`src/rtl/chip_pkg.sv`:
```
// Shared constants and FSM state encoding for the reg_arbiter register file.
package chip_pkg;

  localparam int unsigned REGCOUNT = 20;
  localparam int unsigned DATA_W   = 8;
  localparam int unsigned ADDR_W   = 5;

  typedef enum logic [1:0] {
    IDLE    = 2'd0,
    GNT_I2C = 2'd1,
    GNT_PAR = 2'd2
  } arb_state_t;

endpackage

```
`src/rtl/rr_arb2.sv`:
```
// Two-requester round-robin selector: requester b wins a tie only if a was granted last.
module rr_arb2 (
  input  logic clock,
  input  logic reset,
  input  logic i_req_a,
  input  logic i_req_b,
  input  logic i_advance,
  output logic o_sel_b,
  output logic o_any
);

  logic r_last_b;

  always_comb begin
    o_any   = i_req_a | i_req_b;
    o_sel_b = i_req_b & (~i_req_a | ~r_last_b);
  end

  // Reset as "b granted last" so requester a has priority out of reset.
  always_ff @(posedge clock) begin
    if (reset) begin
      r_last_b <= 1'b1;
    end else if (i_advance) begin
      r_last_b <= o_sel_b;
    end
  end

endmodule

```
`src/rtl/reg_arbiter.sv`:
```
// Register file shared between an I2C port and a parallel-capture port, one access per grant.
// Optional macro REG_LOCK_EN: register 0 bit 7 locks out parallel writes while set.
module reg_arbiter #(
  parameter int unsigned REGCOUNT = chip_pkg::REGCOUNT,
  parameter int unsigned DATA_W   = chip_pkg::DATA_W,
  parameter int unsigned ADDR_W   = chip_pkg::ADDR_W
) (
  input  logic                       clock,
  input  logic                       reset,
  input  logic                       i2c_req,
  input  logic                       i2c_we,
  input  logic [ADDR_W-1:0]          i2c_addr,
  input  logic [DATA_W-1:0]          i2c_wdata,
  output logic                       i2c_gnt,
  output logic [DATA_W-1:0]          i2c_rdata,
  input  logic                       par_req,
  input  logic [ADDR_W-1:0]          par_addr,
  input  logic [DATA_W-1:0]          par_data,
  output logic                       par_gnt,
  output logic                       err,
  output logic [DATA_W*REGCOUNT-1:0] registers_packed
);

  import chip_pkg::*;

  localparam logic [ADDR_W:0] LP_REGCOUNT = (ADDR_W+1)'(REGCOUNT);

  logic [DATA_W-1:0] r_regs [REGCOUNT];
  arb_state_t        r_state;
  arb_state_t        w_state_d;
  logic              r_i2c_smp;
  logic              r_par_smp;
  logic              r_err;
  logic [DATA_W-1:0] r_rdata;

  logic              w_any;
  logic              w_sel_par;
  logic              w_acc_i2c;
  logic              w_acc_par;
  logic              w_i2c_ok;
  logic              w_par_ok;
  logic              w_locked;
  logic              w_wr_en;
  logic              w_err_d;
  logic [ADDR_W-1:0] w_wr_addr;
  logic [DATA_W-1:0] w_wr_data;
  logic [DATA_W-1:0] w_rd_val;

  rr_arb2 u_rr_arb2 (
    .clock     (clock),
    .reset     (reset),
    .i_req_a   (r_i2c_smp),
    .i_req_b   (r_par_smp),
    .i_advance (w_acc_i2c | w_acc_par),
    .o_sel_b   (w_sel_par),
    .o_any     (w_any)
  );

`ifdef REG_LOCK_EN
  assign w_locked = r_regs[0][7];
`else
  assign w_locked = 1'b0;
`endif

  always_comb begin
    w_state_d = r_state;
    case (r_state)
      IDLE: begin
        if (w_any) begin
          w_state_d = w_sel_par ? GNT_PAR : GNT_I2C;
        end
      end
      GNT_I2C: w_state_d = IDLE;
      GNT_PAR: w_state_d = IDLE;
      default: w_state_d = IDLE;
    endcase
  end

  // The access itself happens on the IDLE-to-GNT edge using the live request fields.
  always_comb begin
    w_acc_i2c = (r_state == IDLE) & w_any & ~w_sel_par;
    w_acc_par = (r_state == IDLE) & w_any & w_sel_par;
    w_i2c_ok  = ({1'b0, i2c_addr} < LP_REGCOUNT);
    w_par_ok  = ({1'b0, par_addr} < LP_REGCOUNT) & ~w_locked;
    w_wr_en   = (w_acc_i2c & i2c_we & w_i2c_ok) | (w_acc_par & w_par_ok);
    w_wr_addr = w_acc_par ? par_addr : i2c_addr;
    w_wr_data = w_acc_par ? par_data : i2c_wdata;
    w_err_d   = (w_acc_i2c & ~w_i2c_ok) | (w_acc_par & ~w_par_ok);
    w_rd_val  = '1;
    if (w_i2c_ok) begin
      w_rd_val = r_regs[i2c_addr];
    end
  end

  always_ff @(posedge clock) begin
    if (reset) begin
      for (int i = 0; i < REGCOUNT; i++) begin
        r_regs[i] <= '0;
      end
    end else if (w_wr_en) begin
      r_regs[w_wr_addr] <= w_wr_data;
    end
  end

  // A just-granted side's sample is cleared so its still-high request is not reused.
  always_ff @(posedge clock) begin
    if (reset) begin
      r_state   <= IDLE;
      r_i2c_smp <= 1'b0;
      r_par_smp <= 1'b0;
      r_err     <= 1'b0;
      r_rdata   <= '0;
    end else begin
      r_state   <= w_state_d;
      r_i2c_smp <= (r_state == GNT_I2C) ? 1'b0 : i2c_req;
      r_par_smp <= (r_state == GNT_PAR) ? 1'b0 : par_req;
      r_err     <= w_err_d;
      if (w_acc_i2c && !i2c_we) begin
        r_rdata <= w_rd_val;
      end
    end
  end

  assign i2c_gnt   = (r_state == GNT_I2C);
  assign par_gnt   = (r_state == GNT_PAR);
  assign err       = r_err;
  assign i2c_rdata = r_rdata;

  for (genvar g = 0; g < REGCOUNT; g++) begin : g_pack
    assign registers_packed[DATA_W*g +: DATA_W] = r_regs[g];
  end

endmodule

```
`config.mk`:
```
export PLATFORM = asap7
export DESIGN_NAME = reg_arbiter
export DESIGN_NICKNAME = d
export VERILOG_FILES = /design/src/rtl/chip_pkg.sv /design/src/rtl/rr_arb2.sv /design/src/rtl/reg_arbiter.sv
export SDC_FILE = /design/constraint.sdc
export NUM_CORES = 1
export LEC_CHECK = 0
export BUFFER_PORTS_ARGS = -buffer_cell BUFx2_ASAP7_75t_R
export CAP_MARGIN = 5
export CORE_UTILIZATION = 60
export CORNER = BC
export CTS_CLUSTER_SIZE = 20
export DETAILED_ROUTE_END_ITERATION = 8
export GPL_TIMING_DRIVEN = 0
export HOLD_SLACK_MARGIN = 10.0
export PLACE_DENSITY = 0.95
export SLEW_MARGIN = 0
export SYNTH_ARGS = -nofsm -noshare
export SYNTH_HDL_FRONTEND = slang
export SYNTH_SLANG_ARGS = --single-unit
```
`constraint.sdc`:
```
# times in ps, capacitances in fF
create_clock -name clock -period 410 [get_ports clock]
set_clock_uncertainty 5 [all_clocks]
set_input_delay 41 -clock clock [delete_from_list [all_inputs] [get_ports clock]]
set_output_delay 41 -clock clock [all_outputs]
set_load 5 [all_outputs]
```
==> results of run 1 <==
==> final cells by class <==
cell class	instances	area [um^2]
buffer	125	9.608
clock buffer	22	4.986
clock inverter	10	1.473
fill	1142	72.36
inverter	184	8.048
multi-input combinational	811	80.69
sequential	174	50.74
tap	116	3.383
timing repair buffer	203	14.80
==> routing by layer <==
layer	vias to the layer above	track usage	share of wire
M1	4902	-	-
M2	6903	0.3599	0.28
M3	1764	0.3292	0.47
M4	292	0.06905	0.20
M5	21	0.05453	0.048
M6	2	0	0.0035
M7	-	0	0.00022
==> metrics by stage <==
step | cell area, um^2 | hold slack [ps] | util | worst slack [ps]
after floorplan | 149.1 | 44.05 | - | 176.9
after global placement | 166.9 | 45.16 | 0.6782 | 157.7
after detailed placement | 166.9 | 45.03 | 0.6782 | 155.6
after global routing | 173.7 | 15.48 | 0.7059 | 150.8
after CTS | 173.7 | 15.81 | 0.7059 | 160.4
final | 173.7 | 16.58 | 0.7059 | 153.0
==> worst max path at each step <==
stage / endpoint / startpoint / slack (ps)
6_report: r_regs[15][2] / u_rr_arb2.r_last_b / 153
4_1_cts: r_regs[1][4] / r_state[0] / 160
3_3_place_gp: r_regs[16][3] / i2c_addr[4] / 158
2_1_floorplan: r_regs[1][6] / r_state[0] / 177
5_1_grt: r_regs[15][2] / u_rr_arb2.r_last_b / 151
3_5_place_dp: r_regs[17][4] / i2c_addr[4] / 156
==> power by group through the flow <==
| stage | sequential, mW | combinational [mW] | clock, mW |
|---|---|---|---|
| after floorplan | 0.672 | 0.182 | 0 |
| after global placement | 0.673 | 0.226 | 0 |
| after detailed placement | 0.673 | 0.229 | 0 |
| after CTS | 0.652 | 0.231 | 0.640 |
| after global routing | 0.651 | 0.241 | 0.660 |
| final | 0.651 | 0.238 | 0.646 |
==> cells in the final DEF, fill, tap and decap left out <==
| cell type | synthesis | routed |
|---|---|---|
| NOR3x1 | 1 | 1 |
| BUFx4 | 0 | 1 |
| NAND3x2 | 10 | 10 |
| AND3x1 | 12 | 12 |
| OR4x1 | 16 | 16 |
| OA31x2 | 2 | 2 |
| BUFx2 | 107 | 311 |
| CKINVDCx6p67 | 0 | 2 |
| AND2x2 | 24 | 24 |
| BUFx10 | 0 | 16 |
| NAND2x1 | 60 | 60 |
| AOI22x1 | 8 | 8 |
| AO211x2 | 1 | 1 |
| OR5x1 | 16 | 16 |
| NAND2x2 | 1 | 1 |
| INVx1 | 184 | 184 |
| BUFx12 | 0 | 1 |
| INVx6 | 0 | 3 |
| OR2x2 | 4 | 4 |
| BUFx24 | 0 | 3 |
| OA211x2 | 66 | 66 |
| AND5x1 | 34 | 34 |
| BUFx4f | 2 | 2 |
| DFFHQNx1 | 174 | 174 |
| AO21x2 | 24 | 24 |
| OA22x2 | 1 | 1 |
| BUFx6f | 3 | 3 |
| OR3x1 | 14 | 14 |
| NAND3x1 | 2 | 2 |
| BUFx3 | 13 | 13 |
| AND4x1 | 137 | 137 |
| INVx5 | 0 | 2 |
| NOR2x1 | 174 | 174 |
| OA21x2 | 16 | 16 |
| OAI21x1 | 9 | 9 |
| AO21x1 | 178 | 178 |
| INVx3 | 0 | 3 |
| AO32x1 | 1 | 1 |
==> worst reg2reg max path, stage delays in order (launching register included) <==
cell and delay (ps):
DFFHQNx1 52, OR2x2 27, AND3x1 15, BUFx3 18, BUFx4f 20, OAI21x1 26
BUFx3 34, AND5x1 36, AO21x1 14
==> registers in the layout, summed over array words and instances, names as in the netlist <==
| register | flops |
|---|---|
| err | 1 |
| r_i2c_smp | 1 |
| r_state | 2 |
| i2c_rdata | 8 |
| r_par_smp | 1 |
| u_rr_arb2.r_last_b | 1 |
| r_regs | 160 |
==> kinds of logic (layout without fill, tap and decap cells) <==
family	count (synthesis)	after routing
AND/OR/NAND/NOR	505	505
buffers and inverters	309	544
AO/OA/AOI/OAI	306	306
flip-flops	174	174
==> summary.md, run 1 <==
| Metric | Value |
|---|---|
| Synthesized-area fraction occupied by adder cells | 0 |
| Arrival time worst endpoint | about 310 ps |
| R2R Setup Slk | around 150 ps |
| I/O pin count | between 200 and 250 |
| Cell depth of the worst setup path | 8 |
| Fin crit period | approximately 260 ps |
| CTS buffer count | 17 |
| Power Total | between 1.5 and 2 mW |
| CP bufs+invs | 3 |
| Count of hold-fix buffers inserted at cts | 5 |
| M3 Wirelength | around 2100 um |
| Yosys top cell area share | 0.3403 |
| Die area | 315.5 um^2 |
| Leak pwr | 115.4 nW |
| Async SR Flop Fraction | 0 |
| DRC | 0 |
| Peak VDD IR | approximately 0.0036 V |
| Antenna Violating Nets Remaining | 0 |
| Port Buf Inserts | around 200 |
| Family with the most delay on the worst path | simple AND/OR/NAND/NOR gates |
| Routed wire per std cell | ~2.7 um |
| Crit-path cells | OR2x2, AND3x1, BUFx3, BUFx4f, OAI21x1, BUFx3, AND5x1, AO21x1 |
| Comb pwr share | 0.155 |
| Root buf cell | BUFx4 |
| Final hold vios | 0 |
| Hold depth | 4 |
| Slew @ Worst Pin | roughly 100 ps |
| Number of synthesized register bits | between 150 and 200 |
| Switching Fraction | 0.2902 |
| Power Dens Cells | slightly below 9000 nW/um^2 |
| Max-slew violations | 0 |
| Largest family of logic cells by synthesized area | simple AND/OR/NAND/NOR gates |
| Vias in the first global route | roughly 12000 |
| Setup_tns | 0 ps |
| Fin nets | between 1500 and 2000 |
| Status | finished, final reports clean |
| Max Cap Viol | 0 |
| Skew-Pair Late Insertion Delay | approximately 66 ps |
| Antenna cells | 0 |
| # rows | a little under 60 |
| Cell taking the most area after synthesis | DFFHQNx1 |
| Post-synthesis simple-gate area fraction | 0.3366 |
| Largest net degree at the start of global routing | 17 |
| Hold_sp | i2c_addr[4] |
| Most used cell, CP | BUFx3 |
| Cells after synthesis | between 1000 and 1500 |
| Total core area | about 250 um^2 |
| H-tree levels | 4 |
| Cells after DPL | around 1600 |
| Slowest cell delay on critical path | slightly above 50 ps |
| M4 WL | a little under 900 um |
| CP max FO | 10 |
| Total gr overflow | 0 |
| Hold Crit Class | in2reg |
| Slowest stage cell, crit path | DFFHQNx1 |
| CP Class | reg2reg |
| Int Pwr | 1.090 mW |
| Most instantiated cells after synthesis | INVx1, AO21x1, DFFHQNx1, NOR2x1, AND4x1 |
| Vias/cell | around 8.4 |
| Die width | between 15 and 20 um |
| RD Place Congestion | around 0.65 |
| Fin cells | 1645 |
| Worst r2r path cells | 8 |
| First-pass GRT wire length | 6578 um |
| RSZ-0062 raised after global routing | no |
| XOR/XNOR Fraction of Synth Area | 0 |
| Share of cells above drive strength 1 | 0.3329 |
| Cell Area, Synth | 149.1 um^2 |
| Critical Path RT | about 460 ps |
| CP endpoint kind | register |
| Crit share post-route | 0.6267 |
| Most common cell in the synthesized netlist | INVx1 |
| Drt total wl | 4521 um |
| Number of setup violations in the final report | 0 |
| Fmax | 3892 MHz |
| Initial Util | 0.6058 |
| CTS tree | built |
| Clock Sinks | around 170 |
| Via count | between 10000 and 15000 |
| Synthesis warning total | 3 |
| CTS resizes | 0 |
| Mean Syn Cell Area | 0.1152 um^2 |
| Synth unique cells | 30 |
| Top cells by area, synth | DFFHQNx1, AO21x1, NOR2x1, AND4x1, INVx1 |
| WL M2 | 1285 um |
| Die height | 17.76 um |
| Psw | between 400 and 500 uW |
| Hold path endpoint | err |
| Sequential power share | 0.424 |
| Max-slew headroom | 0.6839 |
| Register area share after synthesis | 0.3403 |
| Area grow syn2layout | 16.53% |
| R2r endpoint | r_regs[15][2] |
| CTS clk-pin slew, worst paths | approximately 15 ps |
| DP HPWL | 3361 um |
| Maximum root-to-sink buffer count | 2 |
| Power share of the clock group | 0.421 |
| Post-synth top flop | DFFHQNx1 |
| Postcts setup bufs | 0 |
| Reg-to-reg startpoint | u_rr_arb2.r_last_b |
| Synth Net Count | between 1000 and 1500 |
| Setup crit start kind | register |
| GR Util All Layers | 0.1656 |
| Fraction of the mapped netlist area in compound gates | 0.2046 |
| Drt pass-1 iters | 4 |
| First DRT Iteration DRCs | 362 |
Power figures use the tool's default switching activity.
==> inputs of run 2 (changes only) <==
Settings changed: CORE_UTILIZATION 60 to 56, PLACE_DENSITY 0.95 to 0.93.
Clock period 410 ps to 240 ps, I/O delays scaled along.
==> run 2 against run 1 <==
Net effect:
- power increased by 65%
- sequential power increased by 71%
- register-to-register slack got worse by 150 ps
- routed wire length increased by 0.95%
- critical endpoint unchanged
==> summary.md, run 2 (synthesized netlist as in run 1, its figures left out) <==
| Metric | Value |
|---|---|
| DP HPWL | 3397 um |
| Psw | 727.6 uW |
| Cell depth of the worst setup path | 8 |
| Routed wire per std cell | 2.726 um |
| Die width | between 15 and 20 um |
| GR Util All Layers | 0.1557 |
| Power share of the clock group | 0.391 |
| Setup crit start kind | register |
| Int Pwr | between 1.5 and 2 mW |
| Drt pass-1 iters | 7 |
| I/O pin count | a little over 200 |
| Slowest cell delay on critical path | just over 50 ps |
| Status | finished, final reports clean |
| M4 WL | 857 um |
| Drt total wl | about 4600 um |
| Via count | approximately 14000 |
| Sequential power share | 0.439 |
| CP bufs+invs | 3 |
| Commonest cells after routing, fill and taps aside | BUFx2, INVx1, AO21x1 |
| CTS tree | built |
| Most common cell after layout, fill and taps aside | BUFx2 |
| # rows | 60 |
| Initial Util | 0.5662 |
| Hold Crit Class | in2reg |
| Root buf cell | BUFx4 |
| Comb pwr share | 0.170 |
| Arrival time worst endpoint | 289 ps |
| R2r endpoint | r_regs[15][2] |
| Dpl ws | -11.75 ps |
| Total core area | between 200 and 300 um^2 |
| Maximum root-to-sink buffer count | 2 |
| Antenna Violating Nets Remaining | 0 |
| Largest Register | r_regs |
| CTS clk-pin slew, worst paths | 16 ps |
| Crit share post-route | 0.9960 |
| Peak VDD IR | ~0.0066 V |
| Antenna cells | 0 |
| Die height | between 15 and 20 um |
| Largest net degree at the start of global routing | 17 |
| Max Cap Viol | 0 |
| Total gr overflow | 0 |
| First-pass GRT wire length | 6609 um |
| Cells after DPL | 1612 |
| Vias in the first global route | 12250 |
| Max-slew violations | 0 |
| First DRT Iteration DRCs | ~430 |
| Vias/cell | a little over 8 |
| R2R Setup Slk | ~0.95 ps |
| CP max FO | 10 |
| Fin crit period | about 240 ps |
| Skew-Pair Late Insertion Delay | between 60 and 70 ps |
| Crit-path cells | OR2x2, AND3x1, BUFx3, BUFx4f, OAI21x1, BUFx6f, AND5x1, AO21x1 |
| Slowest stage cell, crit path | DFFHQNx2 |
| Fin cells | 1674 |
| Area grow syn2layout | 17.93% |
| CP Class | reg2reg |
| H-tree levels | 4 |
| Slew @ Worst Pin | 66.17 ps |
| Clock Sinks | ~170 |
| Number of flip-flops under the largest register name | 160 |
| M3 Wirelength | 2222 um |
| CTS buffer count | 17 |
| Fin nets | roughly 1600 |
| Die area | around 340 um^2 |
| Max-slew headroom | 0.7932 |
| Fmax | ~4200 MHz |
| Reg-to-reg startpoint | u_rr_arb2.r_last_b |
| Switching Fraction | 0.2870 |
| Critical Path RT | roughly 290 ps |
| RD Place Congestion | 0.6502 |
| Critical path origin | u_rr_arb2.r_last_b |
| Final hold vios | 0 |
| Worst r2r path cells | 8 |
| DRC | 0 |
| Worst setup path endpoint | r_regs[15][2] |
| Family with the most delay on the worst path | simple AND/OR/NAND/NOR gates |
| CP endpoint kind | register |
| Share of cells above drive strength 1 | 0.3494 |
| Power Dens Cells | approximately 14000 nW/um^2 |
| Final WS setup | 0.9523 ps |
| Port Buf Inserts | roughly 200 |
| Worst hold slack | 12.67 ps |
| Leak pwr | between 100 and 150 nW |
| Number of setup violations in the final report | 0 |
| WL M2 | 1284 um |
run 2: worst reg2reg max path: stages (launching register included):
cell and delay (ps):
DFFHQNx2 50, OR2x2 23, AND3x1 14, BUFx3 18, BUFx4f 20, OAI21x1 24
BUFx6f 25, AND5x1 35, AO21x1 13
run 2: power by group through the flow:
stage | combinational, mW | clock (mW) | sequential (mW)
after floorplan | 0.310 | 0 | 1.15
after global placement | 0.386 | 0 | 1.15
after detailed placement | 0.391 | 0 | 1.15
after CTS | 0.403 | 0.977 | 1.12
after global routing | 0.435 | 1.01 | 1.11
final | 0.430 | 0.992 | 1.11
run 2: worst min path at each step:
stage | from | end | slack (ps) | cells past startpoint
2_1_floorplan | i2c_req | r_i2c_smp | 33 | 1
3_3_place_gp | par_req | r_par_smp | 45 | 2
3_5_place_dp | i2c_req | r_i2c_smp | 45 | 2
4_1_cts | i2c_req | r_i2c_smp | 13 | 5
5_1_grt | par_req | r_par_smp | 12 | 5
6_report | par_req | r_par_smp | 13 | 5
run 2: metal layers:
layer / global-route usage / share of wire
M3: 0.3146 / 0.49
M4: 0.06663 / 0.19
M6: 0 / 0.0039
M7: 0 / 0
M5: 0.04213 / 0.040
M2: 0.3380 / 0.28
run 2: layout make-up:
type,instances,area (um^2)
plain buffers,125,10.10
multi-input cells,811,81.01
clock buffers,24,4.651
well taps,120,3.499
inverters,184,8.048
fillers,1241,87.51
clock inverters,7,0.5978
flip-flops and latches,174,50.78
repair buffers,229,17.12
run 2: repair_timing:
action | CTS | global route
setup buffers | 7 | 14
pin swaps | 3 | 3
hold buffers | 10 | 0
hold endpoints to repair | 3 | 0
setup endpoints to repair | 90 | 159
gates resized for setup | 16 | 21
run 2: per-stage QoR:
step / area [um^2] / TNS (ps) / power [mW] / utilization
after detailed placement: 167.0 / -538.5 / 1.541 / 0.6343
final: 175.8 / 0 / 2.535 / 0.6677
after global placement: 167.0 / -372.5 / 1.536 / 0.6343
after global routing: 175.8 / -0.3395 / 2.559 / 0.6677
after CTS: 174.1 / 0 / 2.495 / 0.6612
after floorplan: 149.1 / 0 / 1.459 / -
